`src/rtl/fifo_rd_packer.sv`:
```
// fifo_rd_packer: pops words from a show-ahead FIFO and packs RATIO of them into one valid/ready beat.
// A flush request emits the partial beat that has been collected so far, with a word-keep mask.
module fifo_rd_packer #(
  parameter int DWIDTH = 32,
  parameter int RATIO  = 4
) (
  input  logic                     rclk,
  input  logic                     rrstn,
  input  logic                     fifo_rempty,
  input  logic [DWIDTH-1:0]        fifo_rdata,
  output logic                     fifo_rden,
  input  logic                     flush,
  output logic                     m_valid,
  input  logic                     m_ready,
  output logic [DWIDTH*RATIO-1:0]  m_data,
  output logic [RATIO-1:0]         m_keep,
  output logic                     m_last
);
  localparam int IW = RATIO > 1 ? $clog2(RATIO) : 1;
  localparam logic [0:0] S_ACC   = 1'b0;
  localparam logic [0:0] S_FLUSH = 1'b1;

  logic [0:0]              r_state;
  logic [IW-1:0]           r_idx;
  logic                    r_flush_pend;
  logic [DWIDTH-1:0]       r_acc [RATIO];
  logic                    w_slot_free;
  logic                    w_fill;
  logic                    w_emit;
  logic [DWIDTH*RATIO-1:0] w_full;
  logic [DWIDTH*RATIO-1:0] w_part;
  logic [RATIO-1:0]        w_part_keep;

  assign w_slot_free = ~m_valid | m_ready;
  assign w_fill      = r_idx == IW'(RATIO - 1);
  // The m_ready -> fifo_rden path is combinational so a full beat can pop every cycle.
  assign fifo_rden   = rrstn & ~fifo_rempty & (r_state == S_ACC) & ~r_flush_pend & (~w_fill | w_slot_free);
  assign w_emit      = (r_state == S_FLUSH) & (r_idx != '0) & w_slot_free;

  // The top word of a full beat comes straight from the FIFO head; stale words are masked on flush.
  always_comb begin
    w_full      = '0;
    w_part      = '0;
    w_part_keep = '0;
    for (int i = 0; i < RATIO; i++) begin
      w_full[i*DWIDTH +: DWIDTH] = (i == RATIO - 1) ? fifo_rdata : r_acc[i];
      w_part_keep[i]             = IW'(i) < r_idx;
      w_part[i*DWIDTH +: DWIDTH] = w_part_keep[i] ? r_acc[i] : '0;
    end
  end

  always_ff @(posedge rclk or negedge rrstn) begin
    if (!rrstn) begin
      r_state      <= S_ACC;
      r_idx        <= '0;
      r_flush_pend <= 1'b0;
      r_acc        <= '{default: '0};
      m_valid      <= 1'b0;
      m_data       <= '0;
      m_keep       <= '0;
      m_last       <= 1'b0;
    end else begin
      if (fifo_rden) begin
        r_acc[r_idx] <= fifo_rdata;
        r_idx        <= w_fill ? '0 : r_idx + 1'b1;
      end
      if (r_state == S_ACC) begin
        if (flush) begin
          r_state      <= S_FLUSH;
          r_flush_pend <= 1'b1;
        end
      end else if (r_idx == '0 || w_slot_free) begin
        r_state      <= S_ACC;
        r_flush_pend <= 1'b0;
        r_idx        <= '0;
      end
      if (fifo_rden && w_fill) begin
        m_valid <= 1'b1;
        m_data  <= w_full;
        m_keep  <= '1;
        m_last  <= 1'b0;
      end else if (w_emit) begin
        m_valid <= 1'b1;
        m_data  <= w_part;
        m_keep  <= w_part_keep;
        m_last  <= 1'b1;
      end else if (m_ready) begin
        m_valid <= 1'b0;
      end
    end
  end
endmodule
```
`config.mk`:
```
export PLATFORM = asap7
export DESIGN_NAME = fifo_rd_packer
export DESIGN_NICKNAME = d
export VERILOG_FILES = /design/src/rtl/fifo_rd_packer.sv
export SDC_FILE = /design/constraint.sdc
export NUM_CORES = 1
export LEC_CHECK = 0
export ABC_CLOCK_PERIOD_IN_PS = 1316
export BUFFER_PORTS_ARGS = -buffer_cell BUFx4_ASAP7_75t_R
export CORE_MARGIN = 2
export CORE_UTILIZATION = 45
export CORNER = WC
export CTS_BUF_LIST = BUFx8_ASAP7_75t_R
export DETAILED_ROUTE_END_ITERATION = 10
export GPL_ROUTABILITY_DRIVEN = 0
export PLACE_DENSITY = 0.69
export SYNTH_ARGS = -nofsm -noshare
export SYNTH_HDL_FRONTEND = slang
export SYNTH_SLANG_ARGS = --single-unit
```
`constraint.sdc`:
```
# times in ps, capacitances in fF
create_clock -name rclk -period 1316 [get_ports rclk]
set_input_delay 131.6 -clock rclk [delete_from_list [all_inputs] [get_ports rclk]]
set_output_delay 131.6 -clock rclk [all_outputs]
set_load 5 [all_outputs]
```
After elaboration in Yosys (flattened, before gate mapping)
Index checks and enable logic that the tools add are counted.
Widths: inputs -> output; s select.
{ "word_totals": {"register_bits": 266, "latch_bits": 0, "mem_bits_rw": 0, "romBits": 0, "in_bits": 37, "output_inout_bits": 135, "elab_cells": 67, "mem_count": 0} }
{ "classes": {"n_addsub": 1, "mul": 0, "div_mod_pow": 0, "magnitude_cmp": 5, "n_eq_ne": 2, "n_shift": 0, "muxes": 25, "bitwise": 14, "reduce_logical": 9} }
{ "ops": {"columns": ["operator", "count"], "rows": [
  ["$mux 128", 2],
  ["$bwmux 128", 1],
  ["$mux 32", 4],
  ["$demux 32 s2", 1],
  ["$mux 1", 11],
  ["$mux 2", 4],
  ["$mux 4", 2],
  ["$and 1x1->1", 6],
  ["$reduce_bool 2->1", 3],
  ["$not 1->1", 5],
  ["$lt 1x2->1 const A", 2],
  ["$ge 3x3->1 const B", 1],
  ["$lt 3x1->1 const B", 1],
  ["$not 2->3", 1],
  ["$reduce_bool 3->1", 1],
  ["$add 2x1->2 const B", 1],
  ["$eq 2x2->1 const B", 1],
  ["$logic_and 1x1->1", 2],
  ["$logic_not 2->1", 1],
  ["$lt 2x2->1 const A", 1],
  ["$ne 2x1->1 const B", 1],
  ["$or 1x1->1", 2],
  ["$reduce_and 2->1", 1],
  ["$logic_or 1x1->1", 1]
]} }

Depth between registers and ports, before layout
Gate-level depths: netlist of run 1.
{ "logic_depth": {"depth_word": 8, "depth_mapped": 8, "depth_no_buf": 4} }

Least setup slack after synthesis of run 1
OpenSTA, ideal clock, no wires.
{ "synth_timing": {"kind": "flip-flop to flip-flop", "from": "register r_idx[1]", "to": "register m_data[47]", "setup_time_ps": 35.0, "t_arrival_ps": 405.0, "t_required_ps": 1281.0, "slack_ps": 876.0, "path_stages_with_launch": 8, "path_buffers": 3, "synth_period_minus_slack_ps": 440.0, "cell_sequence": "DFFASRHQNx1 > BUFx4f > OR2x2 > OR5x1 > BUFx3 > BUFx3 > AOI211x1 > AO21x1"} }
{ "synth_via": {"elab_chain_len": 6, "word_cells_on_any_way": 13, "classes_between": "order compare: 1; eq/ne: 1; mux: 3; bitwise: 5; reduce/logical: 3"} }
{ "synth_rtl": {"columns": ["element", "line", "rtl"], "rows": [
  ["from (decl)", "24", "logic [IW-1:0] r_idx;"],
  ["from (signal assigned)", "65", "r_idx <= w_fill ? '0 : r_idx + 1'b1;"],
  ["$eq 2x2->1", "35", "assign w_fill = r_idx == IW'(RATIO - 1);"],
  ["$not 1->1", "37", "assign fifo_rden = rrstn & ~fifo_rempty & (r_state == S_ACC) & ~r_flush_pend & (~w_fill | w_slot_free);"],
  ["$or 1x1->1", "37", null],
  ["$and 1x1->1", "37", null],
  ["$logic_and 1x1->1", "77", "if (fifo_rden && w_fill) begin"],
  ["$mux 128 or $reduce_bool 2->1 (tied branches)", null, null],
  ["to (signal assigned)", "79", "m_data <= w_full;"],
  ["to (signal assigned)", "84", "m_data <= w_part;"],
  ["to (decl)", "15", "output logic [DWIDTH*RATIO-1:0] m_data,"]
]} }
Several ways; a longest one is shown, not always the timed one. The select of a mux whose other input is x is not followed.
A chain may end at the register's enable or synchronous reset.

Worst setup path after layout of run 1
{ "layout_timing": {"from": "register r_idx[1]", "to": "register m_keep[1]"} }
{ "layout_via": {"elab_chain_len": 6, "word_cells_on_any_way": 12, "classes_between": "order compare: 1; eq/ne: 1; mux: 2; bitwise: 5; reduce/logical: 3"} }
{ "layout_rtl": {"columns": ["element", "line", "rtl"], "rows": [
  ["$eq 2x2->1", "35", null],
  ["$not 1->1", "37", null],
  ["$or 1x1->1", "37", null],
  ["$and 1x1->1", "37", null],
  ["$logic_and 1x1->1", "77", null],
  ["$mux 4 or $reduce_bool 2->1 (tied branches)", null, null],
  ["to (signal assigned)", "85", "m_keep <= w_part_keep;"],
  ["to (decl)", "16", "output logic [RATIO-1:0] m_keep,"]
]} }
Several ways; a longest one is shown, not always the timed one. The select of a mux whose other input is x is not followed.

==> run metrics, run 1 <==
status=completed; Worst Skew=9.38 ps; # DRC=0; max-cap violation count=0; PostCTS Resize Cnt=0; fin area=180 um^2; post-synth top area cell=DFFASRHQNx1; Crit Path Category=register to register; count of different cell masters after synthesis=27; total inserted antenna cells=0; register bit total from synthesis=234; Die Ht=21.9 um; Worst-Margin Slew=269 ps; clock latency on the worst-skew pair=120 ps; Vias/cell=6.75; max-slew violations=0; Setup-failing EPs final=0; vias in the first global route=8654; largest cells by area after synthesis=DFFASRHQNx1 61%, AO21x1 8.1%, NOR2x1 5.9%; worst rel slew slack=0.159; CTS root buf=BUFx8; VDD IR max=0.00110 V; clock sinks=234; YS warnings=1; routed wire length per instance=2.31 um; syn_area_per_cell=0.168 um^2; IO buf count=171; PwrDens=3550 nW/um^2; post-synthesis sequential area ratio=0.613; Top FF cell, synth=DFFASRHQNx1; Crit path required time=1410 ps; M4 WL post-DR=347 um; Setup Fix Bufs, Post-CTS=0; die footprint=481 um^2; site row count=65; M2 Wirelength=1230 um; Crit. End Element=register; clock slew at the register clock pins of the worst setup and hold paths=23 ps; CORE AREA=314 um^2; total grt overflow=0; LEAKAGE=1770 nW; TritonCTS clock tree=built; synthesized cell area=145 um^2; number of CTS-inserted buffers=29; Min-Delay Path Class=primary input to async pin; topmost layer with routed signal wires=M5; DP HPWL=2120 um; first-pass GRT wire length=4980 um; Max clock buf depth=3; Hold-fix buffers, CTS=0; die width=21.9 um; DR vias=9428; Multi-input gate area=44.7 um^2; synthesis-to-layout area growth=24.4%; Commonest cells post-synth=234 x DFFASRHQNx1, 141 x INVx1, 134 x AO21x1, 98 x NOR2x1, 44 x BUFx2; DRT iter0 DRCs=196; IO Count=172; Final period util=0.544; achievable frequency=1400 MHz; Register Area=88.7 um^2; WL final=3230 um; Synth Instances=860; H-tree depth=1; DP Area=173 um^2; setup TNS=0 ps; antenna viol nets, final=0; DRT Pass-1 Iters=4; Synth top area share=0.613; Final Hold Vio Count=0; critical path fanouts, max=66; startpoint types=register; fin cells=1397; Fill cells=1653; RSZ-0062 raised after global routing=no; placed cell count=1344; initial core utilization=0.462; Post-synth ARST share=1.00; CP arrival=810 ps; overall global routing resource usage=0.0793; M3 wire len=1510 um; count leader, synth=DFFASRHQNx1; largest net degree at the start of global routing=74; ratio of cells with drive above 1 in the final layout=0.215; # nets final=1282; minimum clock period=716 ps
-- logic make-up after synthesis --
logic type | after synthesis | share of synthesized area
flops | 234 | 0.613
buf+inv | 204 | 0.0786
other cells | 1 | 0.000302
compound gates | 270 | 0.216
simple gates | 150 | 0.0914
xor+xnor | 1 | 0.00111
-- final cells by class --
class                   count  area share
tie cells                 234      0.0568
repair buffers            184       0.105
flip-flops and latches    234       0.492
inverters                 141      0.0342
well taps                 130      0.0210
clock inverters            16     0.00631
multi-input cells         421       0.248
clock buffers              37      0.0359
-- metrics by stage --
step | power [mW] | util | hold WS (ps) | setup WS [ps]
detailed placement | 0.508 | 0.550 | 84.4 | 577
floorplan | 0.428 | - | 78.1 | 876
global route | 0.662 | 0.574 | 2.22 | 572
CTS | 0.644 | 0.574 | 8.85 | 603
global placement | 0.506 | 0.550 | 83.9 | 577
finish | 0.639 | 0.574 | 9.05 | 600
-- power by group --
group	leakage [nW]	internal [mW]	switching, mW
Combinational	1080	0.105	0.125
Sequential	555	0.231	0.0397
Clock	133	0.0766	0.0594
Total	1770	0.413	0.224
-- final timing paths --
check,start,to,slack (ps),cells after the start
max in group asynchronous,rrstn,m_data[57]$_DFFE_PN0P_,950,3
hold / removal,rrstn,m_data[8]$_DFFE_PN0P_,9,1
setup / recovery,r_idx[1]$_DFF_PN0_,m_keep[1]$_DFFE_PN0P_,600,7
hold reg to reg,r_acc[33]$_DFFE_PN0P_,m_data[65]$_DFFE_PN0P_,81,1
setup reg to reg,r_idx[1]$_DFF_PN0_,m_keep[1]$_DFFE_PN0P_,600,7
min in group rclk,flush,r_state$_DFF_PN0_,52,2
-- per-layer routing --
layer  global-route usage  vias up
M1                      -     3349
M2                  0.183     5403
M3                  0.155      544
M4                 0.0301      132
M5                 0.0213        0
M6                      0        0
M7                      0        -
-- sequential cells by signal, summed over array words and instances (netlist names) --
name          count
r_state           1
m_last            1
r_flush_pend      1
m_keep            4
m_data          128
r_idx             2
r_acc            96
m_valid           1
-- critical path, stage by stage (launching register included) --
cell and delay, ps:
DFFASRHQNx1 93, BUFx3 95, OR2x2 71, OR5x1 79, BUFx5 92, NAND2x1 46, BUFx6f 113, OA21x2 68
-- layout by cell type (no fill, tap or decap), types with 3 or more instances in the layout --
cell         Yosys  layout
DFFASRHQNx1    234     234
TIEHIx1          1     234
BUFx4            0     170
INVx1          141     149
AO21x1         134     133
NOR2x1          98      98
BUFx8            0      37
AND3x1          34      34
AOI21x1         33      33
AO22x2          32      32
OAI22x1         32      32
AOI211x1        32      32
BUFx5            1       6
NAND2x1          5       5
INVx2            0       5
OA21x2           4       4
OR2x2            3       3
AND2x2           3       3
BUFx2           44       3
Power figures use the tool's default switching activity.
==> inputs of run 2 (changes only) <==
--- a/config.mk
+++ b/config.mk
@@ -5,7 +5,7 @@
 export SDC_FILE = /design/constraint.sdc
 export NUM_CORES = 1
 export LEC_CHECK = 0
-export ABC_CLOCK_PERIOD_IN_PS = 1316
+export ABC_CLOCK_PERIOD_IN_PS = 715
 export BUFFER_PORTS_ARGS = -buffer_cell BUFx4_ASAP7_75t_R
 export CORE_MARGIN = 2
 export CORE_UTILIZATION = 45
==> constraint.sdc (replaced) <==
# times in ps, capacitances in fF
create_clock -name rclk -period 715 [get_ports rclk]
set_input_delay 71.5 -clock rclk [delete_from_list [all_inputs] [get_ports rclk]]
set_output_delay 71.5 -clock rclk [all_outputs]
set_load 5 [all_outputs]
==> run 2 against run 1 <==
  * Clock power grew 79%
  * Sequential cell count is the same
  * First-iteration DRC count grew 75%
  * Worst hold slack gained 16 ps
  * Clock skew shrank 1.1 ps
  * Worst setup slack lost 450 ps
  * Core utilization grew 0.84 points
  * Combinational power grew 85%
  * Largest power group unchanged
==> run metrics, run 2 (synthesis gave the netlist of run 1 again) <==
sequential share of power=0.426 (about the same); Hold-fix buffers, CTS=34 (+34); WL final=3320 um (+3.0%); DRT Pass-1 Iters=4 (unchanged); die width=21.9 um (unchanged); Largest register FFs=128 (unchanged); most frequent cells in the layout=234 x DFFASRHQNx1, 234 x TIEHIx1, 170 x BUFx4; pre-CTS setup slack=161 ps (-416 ps); Crit. End Element=register; DP HPWL=2250 um (+5.9%); largest net degree at the start of global routing=75 (+1.4%); overall global routing resource usage=0.0818 (+0.00257); max-slew violations=0 (unchanged); Fill cells=1611 (-2.5%); minimum clock period=563 ps (-154 ps); ratio of cells with drive above 1 in the final layout=0.237 (+0.0217); clock latency on the worst-skew pair=119 ps (about the same); Biggest register=m_data; vias in the first global route=8795 (+1.6%); critical-path cell list=BUFx2 -> INVx1 -> AND5x1 -> BUFx3 -> NOR2x1 -> AO21x1; die footprint=481 um^2 (unchanged); clock sinks=234 (unchanged); antenna viol nets, final=0 (unchanged); Worst Reg-to-Reg Cells=6 (-1); number of CTS-inserted buffers=28 (-3.4%); Min-Delay Path Class=primary input to register; clock share of power=0.208 (-0.005); crit path to=r_acc[48]$_DFFE_PN0P_; Worst Setup Slack, final=152 ps (-447 ps); Setup Fix Bufs, Post-CTS=0 (unchanged); Die Ht=21.9 um (unchanged); combinational share of power=0.366 (+0.004); total grt overflow=0 (unchanged); Setup-failing EPs final=0 (unchanged); M4 Usage GRT=0.0324 (+0.00225); # nets final=1323 (+3.2%); clock slew at the register clock pins of the worst setup and hold paths=22 ps (about the same); critical path fanouts, max=40 (-39%); R2R Path Start=r_idx[1]$_DFF_PN0_; setup TNS=0 ps (unchanged); RSZ-0062 raised after global routing=no; worst r2r dst=r_acc[48]$_DFFE_PN0P_; startpoint types=register; site row count=65 (unchanged); Crit Path Category=register to register; worst rel slew slack=0.239 (+0.0801); Final Core Density=0.583 (+0.00837); Sw Ratio=0.347 (-0.00408); Final Hold Vio Count=0 (unchanged); VDD IR max=0.00147 V (+33%); max-cap violation count=0 (unchanged); grt M3 use=0.164 (+0.00928); total inserted antenna cells=0 (unchanged); flop-to-flop setup slack=152 ps (-447 ps); routed wire length per instance=2.32 um (+0.39%); LEAKAGE=1810 nW (+2.5%); H-tree depth=1 (unchanged); achievable frequency=1780 MHz (+27%); synthesis-to-layout area growth=26.2%; first-pass GRT wire length=5120 um (+2.9%); CP arrival=669 ps (-141 ps); global routing's busiest layer=M2; Worst Skew=8.27 ps (-1.10 ps); CORE AREA=314 um^2 (unchanged); Crit path required time=822 ps (-588 ps); IO buf count=171 (unchanged); total power=1.17 mW (+83%); CP max stage cell=BUFx2; initial core utilization=0.462 (unchanged); DR vias=9665 (+2.5%); Largest stage delay, worst path=105 ps (-7 ps); placed cell count=1349 (+0.37%); fin cells=1433 (+2.6%); IO Count=172 (unchanged); status=completed; DP Area=173 um^2 (+0.22%); GR Layer Usage M2=0.184 (+0.000978); fin area=183 um^2 (+1.5%); Max clock buf depth=3 (unchanged); DRT iter0 DRCs=343 (+75%); Final period util=0.787 (+0.243); start point of the critical path=r_idx[1]$_DFF_PN0_; # DRC=0 (unchanged); CTS root buf=BUFx8; Internal=0.763 mW (+85%); Vias/cell=6.74 (about the same); P_sw=0.407 mW (+81%); largest registers=m_data (128), r_acc (96), m_keep (4); hold slack=24.6 ps (+15.6 ps); Worst-Margin Slew=243 ps (-25.6 ps); TritonCTS clock tree=built; PwrDens=6410 nW/um^2 (+81%)
## run 2: cell count changes in the layout (fill, tap and decap cells not counted), sizes merged
cell     previous run  this run
INV               156       150
BUF               221       264
CKINVDC             1         0
## run 2: layout make-up
type | count | area [um^2] | share of cell area
multi-input combinational | 421 | 44.7 | 0.245
tie | 234 | 10.2 | 0.0560
tap | 130 | 3.79 | 0.0207
clock buffer | 38 | 6.65 | 0.0364
sequential | 234 | 88.7 | 0.485
timing repair buffer | 226 | 22.1 | 0.121
inverter | 141 | 6.17 | 0.0337
clock inverter | 9 | 0.408 | 0.00223
## run 2: worst max-delay path: cells and delay by family (launching register included)
family          cells  cell delay [ps]
buf+inv             3              258
compound gates      1               41
flops               1              104
simple gates        2              116
## run 2: how the worst min path moves through the flow
stage | start | end | slack (ps) | cells after the start
global route | fifo_rdata[22] | r_acc[86]$_DFFE_PN0P_ | 18 | 3
finish | flush | r_state$_DFF_PN0_ | 25 | 3
CTS | fifo_rdata[28] | r_acc[60]$_DFFE_PN0P_ | 0.2 | 2
detailed placement | m_keep[0]$_DFFE_PN0P_ | m_keep[0]$_DFFE_PN0P_ | 83 | 1
global placement | m_keep[0]$_DFFE_PN0P_ | m_keep[0]$_DFFE_PN0P_ | 82 | 1
floorplan | rrstn | m_data[0]$_DFFE_PN0P_ | 43 | 0
## run 2: per-layer routing
layer,routed length (um),up-vias
M7,0,-
M6,0,0
M5,140,0
M4,406,136
M3,1590,650
M2,1190,5453
M1,-,3426
## run 2: power groups by stage
| stage | Clock (mW) | Combinational, mW | Sequential (mW) |
|---|---|---|---|
| global placement | 0 | 0.427 | 0.503 |
| finish | 0.244 | 0.429 | 0.499 |
| global route | 0.257 | 0.450 | 0.505 |
| CTS | 0.247 | 0.434 | 0.499 |
| detailed placement | 0 | 0.430 | 0.504 |
| floorplan | 0 | 0.292 | 0.494 |
